--- src/rtl/leaf_tile_switch.sv ---
// Leaf switch for one GPU tile: port 0 is the local NI, ports 1..NUM_SPINES are spine links.
// Per-input FIFOs with valid/ready, per-output round-robin arbitration and a registered output stage.
module leaf_tile_switch #(
    parameter int               DWIDTH     = 16,
    parameter int               ADDR_W     = 6,
    parameter int               GID_W      = 4,
    parameter logic [GID_W-1:0] GROUP_ID   = 4'b1000,
    parameter int               NUM_SPINES = 4,
    parameter int               FIFO_DEPTH = 4
) (
    input  logic                                clk,
    input  logic                                reset,
    input  logic [(NUM_SPINES+1)*DWIDTH-1:0]    in_data,
    input  logic [NUM_SPINES:0]                 in_valid,
    output logic [NUM_SPINES:0]                 in_ready,
    output logic [(NUM_SPINES+1)*DWIDTH-1:0]    out_data,
    output logic [NUM_SPINES:0]                 out_valid,
    input  logic [NUM_SPINES:0]                 out_ready,
    output logic [NUM_SPINES:0]                 fifo_full,
    output logic [15:0]                         drop_count,
    output logic                                busy
);

    localparam int NP  = NUM_SPINES + 1;
    localparam int PW  = $clog2(FIFO_DEPTH);
    localparam int CW  = $clog2(FIFO_DEPTH + 1);
    localparam int RW  = $clog2(NP);
    localparam int SW  = $clog2(NUM_SPINES);
    localparam int DCW = $clog2(NP + 1);

    // Handshake rule on every port: a transfer happens on a rising edge where
    // valid and ready are both high; valid/data are held until that edge.
    logic [DWIDTH-1:0] mem [NP][FIFO_DEPTH];
    logic [PW-1:0]     rd_ptr [NP];
    logic [PW-1:0]     wr_ptr [NP];
    logic [CW-1:0]     count [NP];
    logic [DWIDTH-1:0] head [NP];
    logic [NP-1:0]     head_valid;
    logic [NP-1:0]     push;
    logic [NP-1:0]     pop;
    logic [NP-1:0]     drop;
    logic [NP-1:0]     can_load;
    logic [RW-1:0]     target [NP];
    logic [RW-1:0]     rr_ptr [NP];
    logic [NP-1:0]     grant_valid;
    logic [RW-1:0]     grant_idx [NP];
    logic [RW:0]       cand;
    logic [DCW-1:0]    n_drop;
    logic [16:0]       drop_sum;

    genvar gp;
    generate
        for (gp = 0; gp < NP; gp++) begin : g_port
            assign head[gp]       = mem[gp][rd_ptr[gp]];
            assign head_valid[gp] = (count[gp] != '0);
            assign fifo_full[gp]  = (count[gp] == CW'(FIFO_DEPTH));
            assign in_ready[gp]   = !fifo_full[gp];
            assign push[gp]       = in_valid[gp] & in_ready[gp];
            assign can_load[gp]   = !out_valid[gp] | out_ready[gp];
        end
    endgenerate

    always_ff @(posedge clk) begin
        for (int p = 0; p < NP; p++) begin
            if (push[p]) mem[p][wr_ptr[p]] <= in_data[p*DWIDTH +: DWIDTH];
        end
    end

    always_ff @(posedge clk) begin
        for (int p = 0; p < NP; p++) begin
            if (reset) begin
                rd_ptr[p] <= '0;
                wr_ptr[p] <= '0;
                count[p]  <= '0;
            end else begin
                if (push[p]) wr_ptr[p] <= wr_ptr[p] + PW'(1);
                if (pop[p])  rd_ptr[p] <= rd_ptr[p] + PW'(1);
                if (push[p] && !pop[p])      count[p] <= count[p] + CW'(1);
                else if (!push[p] && pop[p]) count[p] <= count[p] - CW'(1);
            end
        end
    end

    // A foreign-group flit arriving from a spine has nowhere legal to go and is discarded.
    always_comb begin
        drop = '0;
        for (int p = 0; p < NP; p++) begin
            target[p] = '0;
            if (head[p][DWIDTH-1 -: GID_W] == GROUP_ID) begin
                target[p] = '0;
            end else if (p == 0) begin
                target[p] = RW'(1) + RW'(head[p][DWIDTH-ADDR_W +: SW]);
            end else begin
                drop[p] = head_valid[p];
            end
        end
    end

    always_comb begin
        grant_valid = '0;
        pop         = drop;
        cand        = '0;
        for (int o = 0; o < NP; o++) begin
            grant_idx[o] = '0;
            for (int k = 0; k < NP; k++) begin
                cand = {1'b0, rr_ptr[o]} + (RW+1)'(k);
                if (cand >= (RW+1)'(NP)) cand = cand - (RW+1)'(NP);
                if (!grant_valid[o] && can_load[o] && head_valid[cand[RW-1:0]] &&
                    !drop[cand[RW-1:0]] && (target[cand[RW-1:0]] == RW'(o))) begin
                    grant_valid[o] = 1'b1;
                    grant_idx[o]   = cand[RW-1:0];
                end
            end
            if (grant_valid[o]) pop[grant_idx[o]] = 1'b1;
        end
    end

    always_ff @(posedge clk) begin
        for (int o = 0; o < NP; o++) begin
            if (reset) begin
                out_valid[o]                   <= 1'b0;
                out_data[o*DWIDTH +: DWIDTH]   <= '0;
                rr_ptr[o]                      <= '0;
            end else if (grant_valid[o]) begin
                out_valid[o]                   <= 1'b1;
                out_data[o*DWIDTH +: DWIDTH]   <= head[grant_idx[o]];
                rr_ptr[o] <= (grant_idx[o] == RW'(NP-1)) ? '0 : grant_idx[o] + RW'(1);
            end else if (out_ready[o]) begin
                out_valid[o]                   <= 1'b0;
            end
        end
    end

    always_comb begin
        n_drop = '0;
        for (int p = 0; p < NP; p++) n_drop = n_drop + DCW'(drop[p]);
        drop_sum = {1'b0, drop_count} + 17'(n_drop);
    end

    always_ff @(posedge clk) begin
        if (reset)            drop_count <= '0;
        else if (drop_sum[16]) drop_count <= 16'hFFFF;
        else                  drop_count <= drop_sum[15:0];
    end

    assign busy = (|head_valid) | (|out_valid);

endmodule

--- config.mk ---
export PLATFORM = ihp-sg13g2
export DESIGN_NAME = leaf_tile_switch
export DESIGN_NICKNAME = d
export VERILOG_FILES = /design/src/rtl/leaf_tile_switch.sv
export SDC_FILE = /design/constraint.sdc
export NUM_CORES = 1
export LEC_CHECK = 0
export CAP_MARGIN = 5
export CORE_MARGIN = 22
export CORE_UTILIZATION = 50
export CTS_CLUSTER_SIZE = 6
export DETAILED_ROUTE_END_ITERATION = 10
export DONT_BUFFER_PORTS = 1
export PLACE_DENSITY = 0.71
export REMOVE_ABC_BUFFERS = 1
export SYNTH_ARGS = -nofsm -noshare
export SYNTH_HDL_FRONTEND = slang
export SYNTH_SLANG_ARGS = --single-unit
export TNS_END_PERCENT = 100
--- constraint.sdc ---
create_clock -name clk -period 5.5 [get_ports clk]
set_input_delay 1.65 -clock clk [delete_from_list [all_inputs] [get_ports clk]]
set_output_delay 1.65 -clock clk [all_outputs]
set_load 0.01 [all_outputs]
--- ihp-sg13g2_excerpts/config.mk ---
# Excerpt of ihp-sg13g2/config.mk
# A value set with ?= is a default, which the design's own settings replace.
export DONT_USE_CELLS += \
sg13g2_lgcp_1 \
sg13g2_sighold \
sg13g2_slgcp_1 \
sg13g2_dfrbp_2
export IO_PLACER_V ?= Metal2
export IO_PLACER_H ?= Metal3
export MIN_ROUTING_LAYER    ?= Metal2
export MAX_ROUTING_LAYER    ?= Metal5
--- ihp-sg13g2_excerpts/tech.lef ---
# Excerpt of ihp-sg13g2/lef/sg13g2_tech.lef
LAYER Metal1
  TYPE ROUTING ;
  DIRECTION HORIZONTAL ;
  PITCH 0.42 ;
  WIDTH 0.16 ;
END Metal1
LAYER Metal2
  TYPE ROUTING ;
  DIRECTION VERTICAL ;
  PITCH 0.48 ;
  WIDTH 0.20 ;
END Metal2
LAYER Metal3
  TYPE ROUTING ;
  DIRECTION HORIZONTAL ;
  PITCH 0.42 ;
  WIDTH 0.20 ;
END Metal3
LAYER Metal4
  TYPE ROUTING ;
  DIRECTION VERTICAL ;
  PITCH 0.48 ;
  WIDTH 0.20 ;
END Metal4
LAYER Metal5
  TYPE ROUTING ;
  DIRECTION HORIZONTAL ;
  PITCH 0.42 ;
  WIDTH 0.20 ;
END Metal5
# Excerpt of ihp-sg13g2/lef/sg13g2_stdcell.lef
SITE CoreSite
  CLASS CORE ;
  SIZE 0.48 BY 3.78 ;
END CoreSite
--- ihp-sg13g2_excerpts/setRC.tcl ---
# Excerpt of ihp-sg13g2/setRC.tcl
# kohm/um and pF/um, for estimates until the routed wires are extracted.
set_layer_rc -layer Metal2 -resistance 2.53519E-03 -capacitance 1.69121E-04
set_layer_rc -layer Metal3 -resistance 1.54329E-03 -capacitance 1.82832E-04
set_layer_rc -layer Metal4 -resistance 6.31424E-04 -capacitance 1.66454E-04
set_layer_rc -layer Metal5 -resistance 6.84051E-04 -capacitance 8.57431E-05
set_wire_rc -signal -resistance 2.07259E-03 -capacitance 1.73072E-04
set_wire_rc -clock -resistance 2.48603E-03 -capacitance 1.44812E-04
--- ihp-sg13g2_excerpts/cells.lib ---
/* An excerpt, not the whole library; the values are those that the flow read. It holds, for a
   selection of cell families, the type with the most total area after synthesis of the first run.
   It also covers part of the worst setup path after synthesis of the first run. Delay tables are
   given for some arcs of that path. The other tables are samples, cut to their first index points.
   Other cells, attributes and tables are omitted. */
/* ihp-sg13g2/lib/sg13g2_stdcell_typ_1p20V_25C.lib */
library (sg13g2_stdcell_typ_1p20V_25C) {
  delay_model : table_lookup;
  capacitive_load_unit (1,pf);
  leakage_power_unit : "1pW";
  time_unit : "1ns";
  voltage_unit : "1V";
  nom_temperature : 25;
  nom_voltage : 1.2;
  operating_conditions (sg13g2_stdcell_typ_1p20V_25C) {
    process : 1;
    temperature : 25;
    voltage : 1.2;
  }
  power_lut_template (POWER_7x7ds1) {
    variable_1 : input_transition_time;
    variable_2 : total_output_net_capacitance;
  }
  lu_table_template (TIMING_DELAY_7x7ds1) {
    variable_1 : input_net_transition;
    variable_2 : total_output_net_capacitance;
  }
  power_lut_template (passive_POWER_7x1ds1) {
    variable_1 : input_transition_time;
  }
  cell (sg13g2_a21oi_1) {
    area : 9.072;
    cell_leakage_power : 114.477;
    pin (Y) {
      direction : "output";
      function : "!((A1*A2)+B1)";
    }
    pin (A1) {
      direction : "input";
      capacitance : 0.00301392;
      rise_capacitance : 0.00298592;
      fall_capacitance : 0.00304192;
    }
    pin (A2) {
      direction : "input";
      capacitance : 0.00304949;
      rise_capacitance : 0.00309582;
      fall_capacitance : 0.00300316;
    }
    pin (B1) {
      direction : "input";
      capacitance : 0.00287829;
      rise_capacitance : 0.0029488;
      fall_capacitance : 0.00280779;
    }
  }
  cell (sg13g2_buf_1) {
    area : 7.2576;
    cell_leakage_power : 110.317;
    pin (X) {
      direction : "output";
      function : "A";
    }
    pin (A) {
      direction : "input";
      capacitance : 0.00226339;
      rise_capacitance : 0.00229273;
      fall_capacitance : 0.00223405;
    }
  }
  cell (sg13g2_buf_2) {
    area : 9.072;
    pin (X) {
      direction : "output";
      function : "A";
      timing () {
        related_pin : "A";
        timing_sense : positive_unate;
        timing_type : combinational;
        cell_fall (TIMING_DELAY_7x7ds1) {
          index_1 ("0.0186, 0.0966, 0.174, 0.3294, 0.6408, 1.263, 2.5074");
          index_2 ("0.001, 0.0468, 0.078, 0.1296, 0.216, 0.36, 0.6");
          values ( \
            "0.0610477, 0.122568, 0.157706, 0.215185, 0.311077, 0.470558, 0.736255", \
            "0.0973287, 0.160149, 0.195372, 0.252816, 0.348678, 0.508213, 0.773823", \
            "0.121182, 0.185907, 0.221283, 0.278717, 0.374545, 0.533945, 0.799671", \
            "0.154834, 0.224317, 0.259635, 0.317004, 0.4127, 0.572011, 0.837483", \
            "0.200369, 0.278554, 0.314848, 0.371552, 0.466412, 0.625818, 0.890958", \
            "0.25536, 0.348347, 0.386094, 0.442896, 0.537948, 0.696205, 0.961124", \
            "0.323575, 0.436744, 0.478766, 0.539276, 0.635419, 0.794093, 1.05872" \
          );
        }
      }
    }
    pin (A) {
      direction : "input";
      capacitance : 0.00261926;
      rise_capacitance : 0.002663;
      fall_capacitance : 0.00257552;
    }
  }
  cell (sg13g2_dfrbpq_1) {
    area : 48.9888;
    cell_leakage_power : 510.516;
    pin (Q) {
      direction : "output";
      function : "IQ";
    }
    pin (CLK) {
      direction : "input";
      capacitance : 0.00276968;
      rise_capacitance : 0.00296935;
      fall_capacitance : 0.00253673;
      internal_power () {
        rise_power (passive_POWER_7x1ds1) {
          index_1 ("0.0186, 0.0966, 0.174");
          values ( \
            "0.0110468, 0.0106605, 0.0106869" \
          );
        }
      }
    }
    pin (D) {
      direction : "input";
      capacitance : 0.00141962;
      rise_capacitance : 0.00140953;
      fall_capacitance : 0.00142972;
    }
    pin (RESET_B) {
      direction : "input";
      capacitance : 0.00508666;
      rise_capacitance : 0.00509659;
      fall_capacitance : 0.00507838;
    }
    ff (IQ,IQN) {
      clear : "RESET_B'";
      clocked_on : "CLK";
      next_state : "D";
    }
  }
  cell (sg13g2_mux2_1) {
    area : 18.144;
    cell_leakage_power : 246.339;
    pin (X) {
      direction : "output";
      function : "(!S*A0)+(S*A1)";
      internal_power () {
        related_pin : "S";
        rise_power (POWER_7x7ds1) {
          index_1 ("0.0186, 0.0966, 0.174");
          index_2 ("0.001, 0.0234");
          values ( \
            "0.00907677, 0.00945737", \
            "0.00898543, 0.00934673", \
            "0.00895423, 0.00924473" \
          );
        }
      }
    }
    pin (A0) {
      direction : "input";
      capacitance : 0.00278055;
      rise_capacitance : 0.00282301;
      fall_capacitance : 0.00273808;
    }
    pin (A1) {
      direction : "input";
      capacitance : 0.00288461;
      rise_capacitance : 0.0029269;
      fall_capacitance : 0.00284232;
    }
    pin (S) {
      direction : "input";
      capacitance : 0.00505031;
      rise_capacitance : 0.00509659;
      fall_capacitance : 0.00500403;
    }
  }
  cell (sg13g2_nand2_1) {
    area : 7.2576;
    cell_leakage_power : 81.2456;
    pin (Y) {
      direction : "output";
      function : "!(A*B)";
    }
    pin (A) {
      direction : "input";
      capacitance : 0.00288593;
      rise_capacitance : 0.00292764;
      fall_capacitance : 0.00284422;
    }
    pin (B) {
      direction : "input";
      capacitance : 0.00297812;
      rise_capacitance : 0.00309603;
      fall_capacitance : 0.0028602;
    }
  }
  cell (sg13g2_nand3_1) {
    area : 9.072;
    pin (Y) {
      direction : "output";
      function : "!(A*B*C)";
      timing () {
        related_pin : "C";
        timing_sense : negative_unate;
        timing_type : combinational;
        cell_fall (TIMING_DELAY_7x7ds1) {
          index_1 ("0.0186, 0.0966, 0.174, 0.3294, 0.6408, 1.263, 2.5074");
          index_2 ("0.001, 0.0234, 0.039, 0.0648, 0.108, 0.18, 0.3");
          values ( \
            "0.0571511, 0.192513, 0.285443, 0.439264, 0.696317, 1.12471, 1.839", \
            "0.0828929, 0.223763, 0.317191, 0.471129, 0.728545, 1.15743, 1.87152", \
            "0.099889, 0.250183, 0.344842, 0.499122, 0.756678, 1.18554, 1.8998", \
            "0.123249, 0.295429, 0.395541, 0.55316, 0.811579, 1.24064, 1.95658", \
            "0.153729, 0.37037, 0.482429, 0.65214, 0.919915, 1.35218, 2.06685", \
            "0.191117, 0.4857, 0.621321, 0.817591, 1.11162, 1.56554, 2.29138", \
            "0.248953, 0.650458, 0.832689, 1.07665, 1.42319, 1.93123, 2.70611" \
          );
        }
      }
    }
    pin (A) {
      direction : "input";
      capacitance : 0.00287977;
      rise_capacitance : 0.00291574;
      fall_capacitance : 0.0028438;
    }
    pin (B) {
      direction : "input";
      capacitance : 0.00300949;
      rise_capacitance : 0.00311491;
      fall_capacitance : 0.00290407;
    }
    pin (C) {
      direction : "input";
      capacitance : 0.00297917;
      rise_capacitance : 0.00310025;
      fall_capacitance : 0.00285809;
    }
  }
}
# Cells and area after synthesis of the first run, for the excerpt's cell types
# synth_cell_usage
lib_cell	n	total_area_um2
dfrbpq_1	459	22485.9
mux2_1	327	5933.1
nand2_1	165	1197.5
a21oi_1	130	1179.4
buf_1	142	1030.6
buf_2	33	299.4
nand3_1	25	226.8
other types (28)	603	8039.0
total	1884	40391.6

# Worst setup path after synthesis of the first run, arc by arc
# OpenSTA, ideal clock, no wires.
# synth_launch
kind	input to register
port_arrival_ns	1.6500
# synth_path_arcs
lib_cell	pins	edges	in_slew_ns	fanout	load_cap_pF	cell_delay_ns	out_arrival_ns
nor2b_1	A->Y	rise->fall	0.0000	1	0.0022	0.0193	1.6693
buf_1	A->X	fall->fall	0.0227	6	0.0170	0.0939	1.7633
a221oi_1	C1->Y	fall->rise	0.0612	1	0.0031	0.0922	1.8555
nand3_1	C->Y	rise->fall	0.1106	2	0.0056	0.1152	1.9707
a221oi_1	C1->Y	fall->rise	0.0781	3	0.0088	0.1414	2.1121
and3_1	C->X	rise->rise	0.1780	1	0.0039	0.1635	2.2756
buf_4	A->X	rise->rise	0.0376	5	0.0206	0.0971	2.3727
a22oi_1	B1->Y	rise->fall	0.0384	1	0.0028	0.0534	2.4261
a21o_1	A2->X	fall->fall	0.0692	1	0.0022	0.1244	2.5505
buf_1	A->X	fall->fall	0.0262	4	0.0112	0.0812	2.6317
and2_1	A->X	fall->fall	0.0444	1	0.0026	0.0714	2.7031
buf_2	A->X	fall->fall	0.0206	4	0.0160	0.0821	2.7852
a21oi_1	A2->Y	fall->rise	0.0374	1	0.0039	0.0787	2.8639
buf_4	A->X	rise->rise	0.0608	9	0.0360	0.1222	2.9862
mux2_1	S->X	rise->fall	0.0536	1	0.0030	0.1594	3.1455
a221oi_1	A2->Y	fall->rise	0.0355	1	0.0014	0.1288	3.2744
# synth_capture
arrival_time_ns	3.2744
required_ns	5.3620
path_slack_ns	2.0876

==> flow_summary.ini, run 1 <==
[clock_network]
cts.sinks = 459
path_clk_slew_ns = 0.02
clock_latency_ns = 0.32
cts_resized = 0
cts_buffer_depth = 3
cts-root-buf = buf_16
cts_setup_buffers = 0
cts_made_buffers = 94
cts_hold_buf = 0
cts_tree = built
h-tree-depth = 4

[detailed_routing]
via_count = 14850
route.metal4.wl_um = 2545
routed-wl-metal3_um = 36410
wirelength_um = 79010
ant_nets = 0
wl_per_cell_um = 33.81
routedLengthmetal2_um = 39990
drt_iter0_drc = 852
post-route-drc-count = 0
drt-pass1-iter-count = 4
avgViaCountPerCell = 6.354

[floorplan]
taps = 0
fp-row-count = 75
io_pins = 204
die_h_um = 328.2
die_width_um = 328.2
start_util_pct = 50.22
die_area_um2 = 107700
core_area_um2 = 80420

[placement]
hpwl_um = 60870
gp_congestion = 0.5499
io_buffers = 0
pre_cts_slack_ns = 1.667
place_area_um2 = 42620
dpl.cell_count = 2239

[synth]
ys_warn_count = 2
synth_seq_area_share_pct = 55.67
syn-cell-area_um2 = 40390
synthCells = 1884
syn_area_per_cell_um2 = 21.44
synth-main-ff-cell = dfrbpq_1
ys_ff_latch = 459
yosysUniqueCellTypes = 35

[layout]
seqCellArea_um2 = 22490
syn_to_final_growth_pct = 16.48
final_cells = 2337
final_area_um2 = 47050
nNetsFinal = 2427
n_fill_cell = 3876
drive_gt1_share_pct = 4.664
multi_input_area_um2 = 15760
diodes = 0

[setup_path]
cp_cell_sequence = buf_1 > mux4_1 > nand2b_1 > or2_1 > a221oi_1 > nand4_1 > nor2_2 > a21oi_1 > a22oi_1 > and2_1 > buf_1 > buf_1 > buf_1 > o21ai_1 > a221oi_1
endpoint_kind = register
critPathKind = reg2reg
timing.rr.start = rd_ptr[0][0]
critPathMaxStageDelay_ns = 0.40
ff2ff_setup_slack_ns = 1.73
reg2reg_to = out_data[10]
cp.arrival_ns = 3.93
crit_fanout = 8
cp_slowest_cell = mux4_1
cp.required_ns = 5.66
cp_common_cell = buf_1
reg2reg_depth = 15
startpoint_type = register

[timing]
fmax_mhz = 265.2
finClkSkew_ns = 0.01189
rsz0062_at_grt = no
fin_crit_sh_pct = 68.55
worstMarginPinSlew_ns = 0.6316
hold_viol = 0
fin_tns_setup_ns = 0
fin_crit_ns = 3.770
drv_fanout = 1
fin_ws_ns = 1.730
drv_slew = 0
slew_headroom_pct = 74.81
setup_viol = 0

[grt]
grt_max_degree = 132
grt_pass1_vias = 15200
track_usage_pct = 9.429
overflow = 0
antenna_found_initial = 0
grt_pass1_wl_um = 116700

[worst_hold_path]
min_from = out_data[12]
hold_end = out_data[12]
min_path_cells = 1
holdCritPathClass = reg2reg

[outcome]
status = finished with violations
violations = max-fanout violations

[flow_run]
maxCapViolCount = 0

[pwr]
powerDensity_nw_per_um2 = 298.0
peakVddDrop_mv = 18.30
power_leakage_uw = 2.429
[flip-flops by register name, indices dropped and copies added, names as in the netlist]
name and cells:
mem 320, out_data 80, drop_count 16, count 15, rd_ptr 10, wr_ptr 10
out_valid 5, rr_ptr 3
[stage by stage]
| step | util, % | hold slack, ns | power (uW) |
|---|---|---|---|
| after global routing | 58.50 | 0.3226 | 14600 |
| after detailed placement | 53.00 | 0.3083 | 10330 |
| after CTS | 58.50 | 0.3146 | 14030 |
| after floorplan | - | 0.2810 | 9080 |
| after global placement | 53.00 | 0.3065 | 10220 |
| final | 58.50 | 0.3070 | 14020 |
[where the power goes]
| group | internal [uW] | switching (uW) |
|---|---|---|
| sequential | 6010 | 515 |
| clock | 2570 | 1110 |
| combinational | 1710 | 2110 |
[cell usage in the layout (no fill, tap or decap), drive strengths merged, types with 9 or more instances in the layout]
| cell type | instances |
|---|---|
| a21o | 12 |
| a21oi | 131 |
| a221oi | 34 |
| a22oi | 15 |
| and2 | 27 |
| and3 | 12 |
| buf | 203 |
| dfrbpq | 459 |
| inv | 52 |
| mux2 | 327 |
| mux4 | 65 |
| nand2 | 165 |
| nand2b | 34 |
| nand3 | 25 |
| nand3b | 14 |
| nand4 | 11 |
| nor2 | 74 |
| nor2b | 15 |
| nor3 | 24 |
| nor4 | 28 |
| o21ai | 71 |
| or2 | 29 |
| or4 | 9 |
| tiehi | 459 |
| xnor2 | 24 |
[cells in the mapped netlist (21+ instances only)]
library cell	n	area (um2)
or2_1	29	263.1
nand3_1	25	226.8
a21oi_1	130	1179
nor4_1	22	239.5
buf_2	33	299.4
a221oi_1	34	493.5
buf_1	142	1031
nor3_1	21	190.5
inv_1	52	283.0
o21ai_1	71	644.1
xnor2_1	24	348.4
nand2_1	165	1198
mux2_1	327	5933
dfrbpq_1	459	22490
and2_1	27	244.9
buf_4	28	406.4
mux4_1	65	2477
nor2_1	73	529.8
nand2b_1	34	308.4
[layer usage]
metal	up-vias	part of all wire (%)	global-route usage, %
Metal5	-	0.080	0
Metal4	17	3.2	0.1430
Metal3	427	46	15.44
Metal2	6917	51	22.89
Metal1	7488	-	-
[cell type report]
cell class	instances	share of cell area [%]
flip-flops and latches	459	47.79
multi-input cells	1164	33.50
clock buffers	98	9.402
tie cells	459	7.081
repair buffers	105	1.620
inverters	52	0.6016
[critical path, delay by kind of cell, from the launching register on]
family,cells,cell delay [ns]
buffers and inverters,4,0.96
AND/OR/NAND/NOR,5,1.16
multiplexers,1,0.40
AO/OA/AOI/OAI,5,0.76
flip-flops,1,0.34
[cells by family after synthesis]
logic type | synth area share, %
multiplexers | 20.82
flip-flops | 55.67
buffers and inverters | 5.292
other | 0.01797
AO/OA/AOI/OAI | 6.552
AND/OR/NAND/NOR | 10.53
XOR/XNOR | 1.114
[worst max path at each step]
stage | from | end | slack [ns] | cells after the start
after floorplan | out_ready[0] | count[0][2] | 1.66 | 11
after detailed placement | out_ready[0] | out_data[11] | 1.67 | 11
after global placement | out_ready[0] | out_data[0] | 1.78 | 11
after global routing | rd_ptr[0][0] | out_data[11] | 1.49 | 15
after CTS | rd_ptr[0][0] | out_data[11] | 1.75 | 15
final | rd_ptr[0][0] | out_data[10] | 1.73 | 15
(Power assumes the default switching activity.)
==> run 2: changes to the inputs <==
Settings changed: ABC_AREA from default to 1.
Clock period 5.5 ns to 3.81 ns, I/O delays scaled along.
==> run 2 against run 1 <==
  * The run still ends with max-fanout violations unresolved
  * First-iteration DRC count grew 5.0%
  * Register-to-register slack lost 1.3 ns
  * Routed wire length rose by 3.6%
  * Worst setup slack worse by 1.3 ns
  * Via count up 23%
  * Clock skew down 0.0023 ns
  * Hold slack worse by 0.021 ns
==> flow_summary.ini, run 2 <==
[synth]
synth-main-ff-cell = dfrbpq_1
yosysMostFrequentCell = nand2_1
ys_ff_latch = 459
synthCells = 2572
synth_top_area_share_pct = 56.01
syn_area_per_cell_um2 = 15.61
synth.area.top_cells = dfrbpq_1 (56%), o21ai_1 (10%), nand2_1 (9.6%)
syn-cell-area_um2 = 40150
yosysUniqueCellTypes = 38
synth_seq_area_share_pct = 56.01
ys_warn_count = 2
synth_top_cells_by_count = nand2_1 (532), dfrbpq_1 (459), o21ai_1 (443), a21oi_1 (265), inv_1 (229)
yosysTopAreaCell = dfrbpq_1

[timing]
drv_slew = 0
fmax_mhz = 298.9
hold_viol = 0
fin_crit_ns = 3.345
worstMarginPinSlew_ns = 0.4000
finClkSkew_ns = 0.009617
fin_tns_setup_ns = 0
setup_viol = 0
slew_headroom_pct = 84.05
fin_crit_sh_pct = 87.81
drv_fanout = 1
rsz0062_at_grt = no

[floorplan]
start_util_pct = 50.68
fp-row-count = 74
core_area_um2 = 79220
taps = 0
io_pins = 204
die_h_um = 327.4
die_width_um = 327.4
die_area_um2 = 107200

[pwr]
intPower_uw = 14680
peakVddDrop_mv = 11.46
clkPwrFrac_pct = 25.7
p_comb_share_pct = 25.3
p_sw_uw = 5979
switching_share_pct = 28.94
powerDensity_nw_per_um2 = 434.5
seq_power_share_pct = 49.0
power_leakage_uw = 2.250
finalPower_uw = 20660

[detailed_routing]
via_count = 18200
post-route-drc-count = 0
wirelength_um = 81850
ant_nets = 0
drt-pass1-iter-count = 5
avgViaCountPerCell = 5.819
wl_per_cell_um = 26.17
drt_iter0_drc = 895

[grt]
grt_pass1_wl_um = 124900
track_usage_pct = 9.815
antenna_found_initial = 0
grt_max_degree = 47
grt_pass1_vias = 18100
overflow = 0

[layout]
drive_gt1_share_pct = 5.692
layout_commonest_cell = nand2_1
diodes = 0
final_cell_mix = nand2_1 (532), dfrbpq_1 (459), tiehi (459)
syn_to_final_growth_pct = 18.46
final_area_um2 = 47560
nNetsFinal = 3217
largest_reg_flops = 320
fin_util_pct = 60.03

[clock_network]
h-tree-depth = 4
path_clk_slew_ns = 0.02
cts_made_buffers = 94
cts_setup_buffers = 0
cts_buffer_depth = 3
cts_hold_buf = 0
cts_resized = 0
cts_tree = built
clock_latency_ns = 0.32
cts-root-buf = buf_16
cts.sinks = 459

[setup_path]
cp.arrival_ns = 3.54
critPathKind = reg2reg
cp.required_ns = 4.01
startpoint_type = register
crit_fanout = 8
endpoint_kind = register

[flow_run]
maxCapViolCount = 0

[outcome]
violations = max-fanout violations
status = finished with violations

[placement]
gp_congestion = 0.5307
hpwl_um = 63700
place_area_um2 = 43130
io_buffers = 0

[worst_hold_path]
holdCritPathClass = reg2reg
[run 2: cell types whose count changed in the layout (fill, tap and decap cells not counted), sizes merged, moves of 61 or more]
cell   before  now
inv        52  246
nor2       74  135
mux4       65    0
mux2      327    1
buf       203  283
o21ai      71  443
a21oi     131  280
nand2     165  550
[run 2: kinds of logic after synthesis]
group | Yosys count | synth area share, %
compound gates | 774 | 18.01
other cells | 1 | 0.01808
simple gates | 887 | 17.60
flops | 459 | 56.01
xor+xnor | 18 | 0.6508
mux | 1 | 0.04520
buf+inv | 432 | 7.661
[run 2: metrics by stage]
step | hold slack, ns | worst slack (ns) | instances
2_1_floorplan | 0.2658 | 0.6955 | 2844
3_3_place_gp | 0.2762 | 0.6012 | 3029
3_5_place_dp | 0.2790 | 0.4866 | 3029
4_1_cts | 0.2861 | 0.4973 | 3127
5_1_grt | 0.2968 | 0.1650 | 3127
6_report | 0.2858 | 0.4646 | 3127
[run 2: final timing paths]
kind	start	end	slack (ns)	cells past startpoint
setup / recovery	rd_ptr[3][0]	drop_count[8]	0.46	19
hold / removal	mem[0][191]	mem[0][191]	0.29	2
setup reg to reg	rd_ptr[3][0]	drop_count[8]	0.46	19
hold reg to reg	mem[0][191]	mem[0][191]	0.29	2
[run 2: worst max-delay path, stage by stage, from the launching register on]
cell and delay (ns):
dfrbpq_1 0.24, buf_1 0.17, nor2_1 0.07, nand3_1 0.04, nand3_1 0.08, nand2_1 0.09, nand2_1 0.26, inv_1 0.22
a21oi_2 0.11, xnor2_1 0.12, nor2b_2 0.15, nor2b_2 0.06, nor3_2 0.11, nand4_1 0.26, nor3_2 0.18, nand4_1 0.23
nor3_2 0.15, nand3_1 0.31, buf_1 0.27, a21oi_2 0.09
[run 2: per-layer routing]
metal	wire length (um)	GRT usage (%)	up-vias
Metal5	76	0	-
Metal4	2907	0.1871	18
Metal3	35490	15.49	441
Metal2	43370	24.52	8262
Metal1	-	-	9475
[run 2: layout make-up]
class | count | area [um2]
clock buffer | 98 | 4424
fill | 4161 | 31660
inverter | 246 | 1392
multi-input combinational | 1680 | 14580
sequential | 459 | 22490
tie | 459 | 3331
timing repair buffer | 185 | 1346
[run 2: power by group through the flow]
stage	Sequential, uW	Combinational, uW	Clock [uW]
2_1_floorplan	9930	3430	0
3_3_place_gp	10100	4990	0
3_5_place_dp	10200	5160	0
4_1_cts	10100	5220	5350
5_1_grt	10300	5910	5540
6_report	10100	5230	5320
==> run 3: changes to the inputs <==
Settings changed: CAP_MARGIN 5 to 0.
Clock period 3.81 ns to 3.34 ns, I/O delays scaled along.
==> run 3 against run 2 <==
  * The run still ends with max-fanout violations unresolved
  * Clock skew grew 0.0020 ns
  * Critical path depth is 2 higher
  * Final area is essentially flat
  * Hold slack hardly changed
  * Routed wire length up 0.15%
  * Global-route usage is 0.078 points higher
  * Non-clock buffer count up 5
  * Worst setup slack worse by 0.17 ns
  * Sequential power up 14%
  * Combinational power is 15% higher
  * Fmax up 9.9%
  * Largest power group unchanged
==> flow_summary.ini, run 3 (same netlist as run 2, synthesis figures left out) <==
[grt]
track_usage_pct = 9.893
grt_use_metal3_pct = 15.61
antenna_found_initial = 0
grt_use_metal4_pct = 0.3622
busiest_layer = Metal2
metal2_usage_pct = 24.55
grt_max_degree = 47
overflow = 0
grt_pass1_wl_um = 125400
grt_pass1_vias = 18240

[setup_path]
cp_slowest_cell = nand4_1
startpoint_type = register
cp_num_buf_inv = 2
cp_cell_sequence = buf_1 > a21oi_1 > o21ai_1 > o21ai_1 > nand4_1 > a22oi_1 > nand3_1 > nand2b_1 > nand2b_1 > nand2b_1 > o21ai_1 > nor2_1 > nand2_1 > nor2_1 > buf_1 > nand3_1 > nand2_2 > nand2_2 > nor3_1 > nor2_1 > nand2_1
worst-path-stages = 21
cp_top_family = simple AND/OR/NAND/NOR gates
cp.arrival_ns = 3.25
startpoint = rd_ptr[0][0]
cp.required_ns = 3.54
critPathMaxStageDelay_ns = 0.40
endpoint_kind = register
reg2reg_depth = 21
crit_fanout = 8
timing.rr.start = rd_ptr[0][0]
critPathKind = reg2reg
ff2ff_setup_slack_ns = 0.29

[placement]
pre_cts_slack_ns = 0.3771
hpwl_um = 64380
io_buffers = 0
gp_congestion = 0.5434

[detailed_routing]
drt_iter0_drc = 1035
ant_nets = 0
wl_per_cell_um = 26.17
wirelength_um = 81970
avgViaCountPerCell = 5.845
via_count = 18310
drt-pass1-iter-count = 5
post-route-drc-count = 0

[clock_network]
path_clk_slew_ns = 0.02
cts_buffer_depth = 3
cts_hold_buf = 0
cts.sinks = 459
cts-root-buf = buf_16
cts_made_buffers = 94
cts_resized = 0
cts_setup_buffers = 0
h-tree-depth = 4
cts_tree = built
clock_latency_ns = 0.32

[outcome]
status = finished with violations
violations = max-fanout violations

[layout]
n_fill_cell = 4074
layout_commonest_cell = nand2_1
largest_reg_flops = 320
drive_gt1_share_pct = 5.715
multi_input_area_um2 = 14580
syn_to_final_growth_pct = 18.55
nNetsFinal = 3222
seqCellArea_um2 = 22490
final_cell_mix = nand2_1 (532), dfrbpq_1 (459), tiehi (459)
diodes = 0

[pwr]
seq_power_share_pct = 48.9
switching_share_pct = 28.99
power_leakage_uw = 2.265
clkPwrFrac_pct = 25.7
p_sw_uw = 6841
powerDensity_nw_per_um2 = 495.9
peakVddDrop_mv = 11.48
p_comb_share_pct = 25.4
finalPower_uw = 23600
intPower_uw = 16760

[timing]
drv_fanout = 1
rsz0062_at_grt = no
fin_ws_ns = 0.2950
fin_hold_ws_ns = 0.2859
fin_crit_ns = 3.045
setup_viol = 0
slew_headroom_pct = 83.37
fin_tns_setup_ns = 0
finClkSkew_ns = 0.01164
hold_viol = 0
fmax_mhz = 328.4
drv_slew = 0
fin_crit_sh_pct = 91.17
worstMarginPinSlew_ns = 0.4170

[worst_hold_path]
min_path_cells = 2
min_from = mem[0][19]
holdCritPathClass = reg2reg

[floorplan]
fp-row-count = 74
die_h_um = 327.4
taps = 0
io_pins = 204
die_width_um = 327.4
core_area_um2 = 79220
start_util_pct = 50.68
die_area_um2 = 107200

[flow_run]
maxCapViolCount = 0
## run 3: worst paths after layout
check                endpoint
setup / recovery  count[0][2]
hold / removal     mem[0][19]
setup reg to reg  count[0][2]
hold reg to reg    mem[0][19]
## run 3: worst register-to-register path, delay by kind of cell (launching register included)
| family | cells | stage delay, ns |
|---|---|---|
| DFF | 1 | 0.22 |
| AOI/OAI and AO/OA | 5 | 0.52 |
| buffers and inverters | 2 | 0.32 |
| and+or+nand+nor | 14 | 1.86 |
## run 3: cell type report
| type | count | share of cell area [%] |
|---|---|---|
| multi-input combinational | 1680 | 30.63 |
| clock buffer | 98 | 9.294 |
| timing repair buffer | 190 | 2.909 |
| inverter | 246 | 2.924 |
| tie | 459 | 6.999 |
| sequential | 459 | 47.25 |
## run 3: per-layer routing
metal,up-vias,routed length (um)
Metal3,438,35790
Metal1,9471,-
Metal2,8391,43310
Metal4,8,2850
Metal5,-,24
## run 3: power by group through the flow
stage / Combinational [uW] / Clock, uW / Sequential [uW]
6_report: 5990 / 6060 / 11500
5_1_grt: 6760 / 6300 / 11700
4_1_cts: 5960 / 6090 / 11600
3_5_place_dp: 5910 / 0 / 11600
3_3_place_gp: 5710 / 0 / 11600
2_1_floorplan: 3920 / 0 / 11300
## run 3: through the flow
| stage | cells | cell area (um2) | utilization (%) |
|---|---|---|---|
| 6_report | 3132 | 47590 | 60.08 |
| 5_1_grt | 3132 | 47590 | 60.08 |
| 4_1_cts | 3132 | 47590 | 60.08 |
| 3_5_place_dp | 3034 | 43170 | 54.50 |
| 3_3_place_gp | 3034 | 43170 | 54.50 |
| 2_1_floorplan | 2844 | 41790 | - |
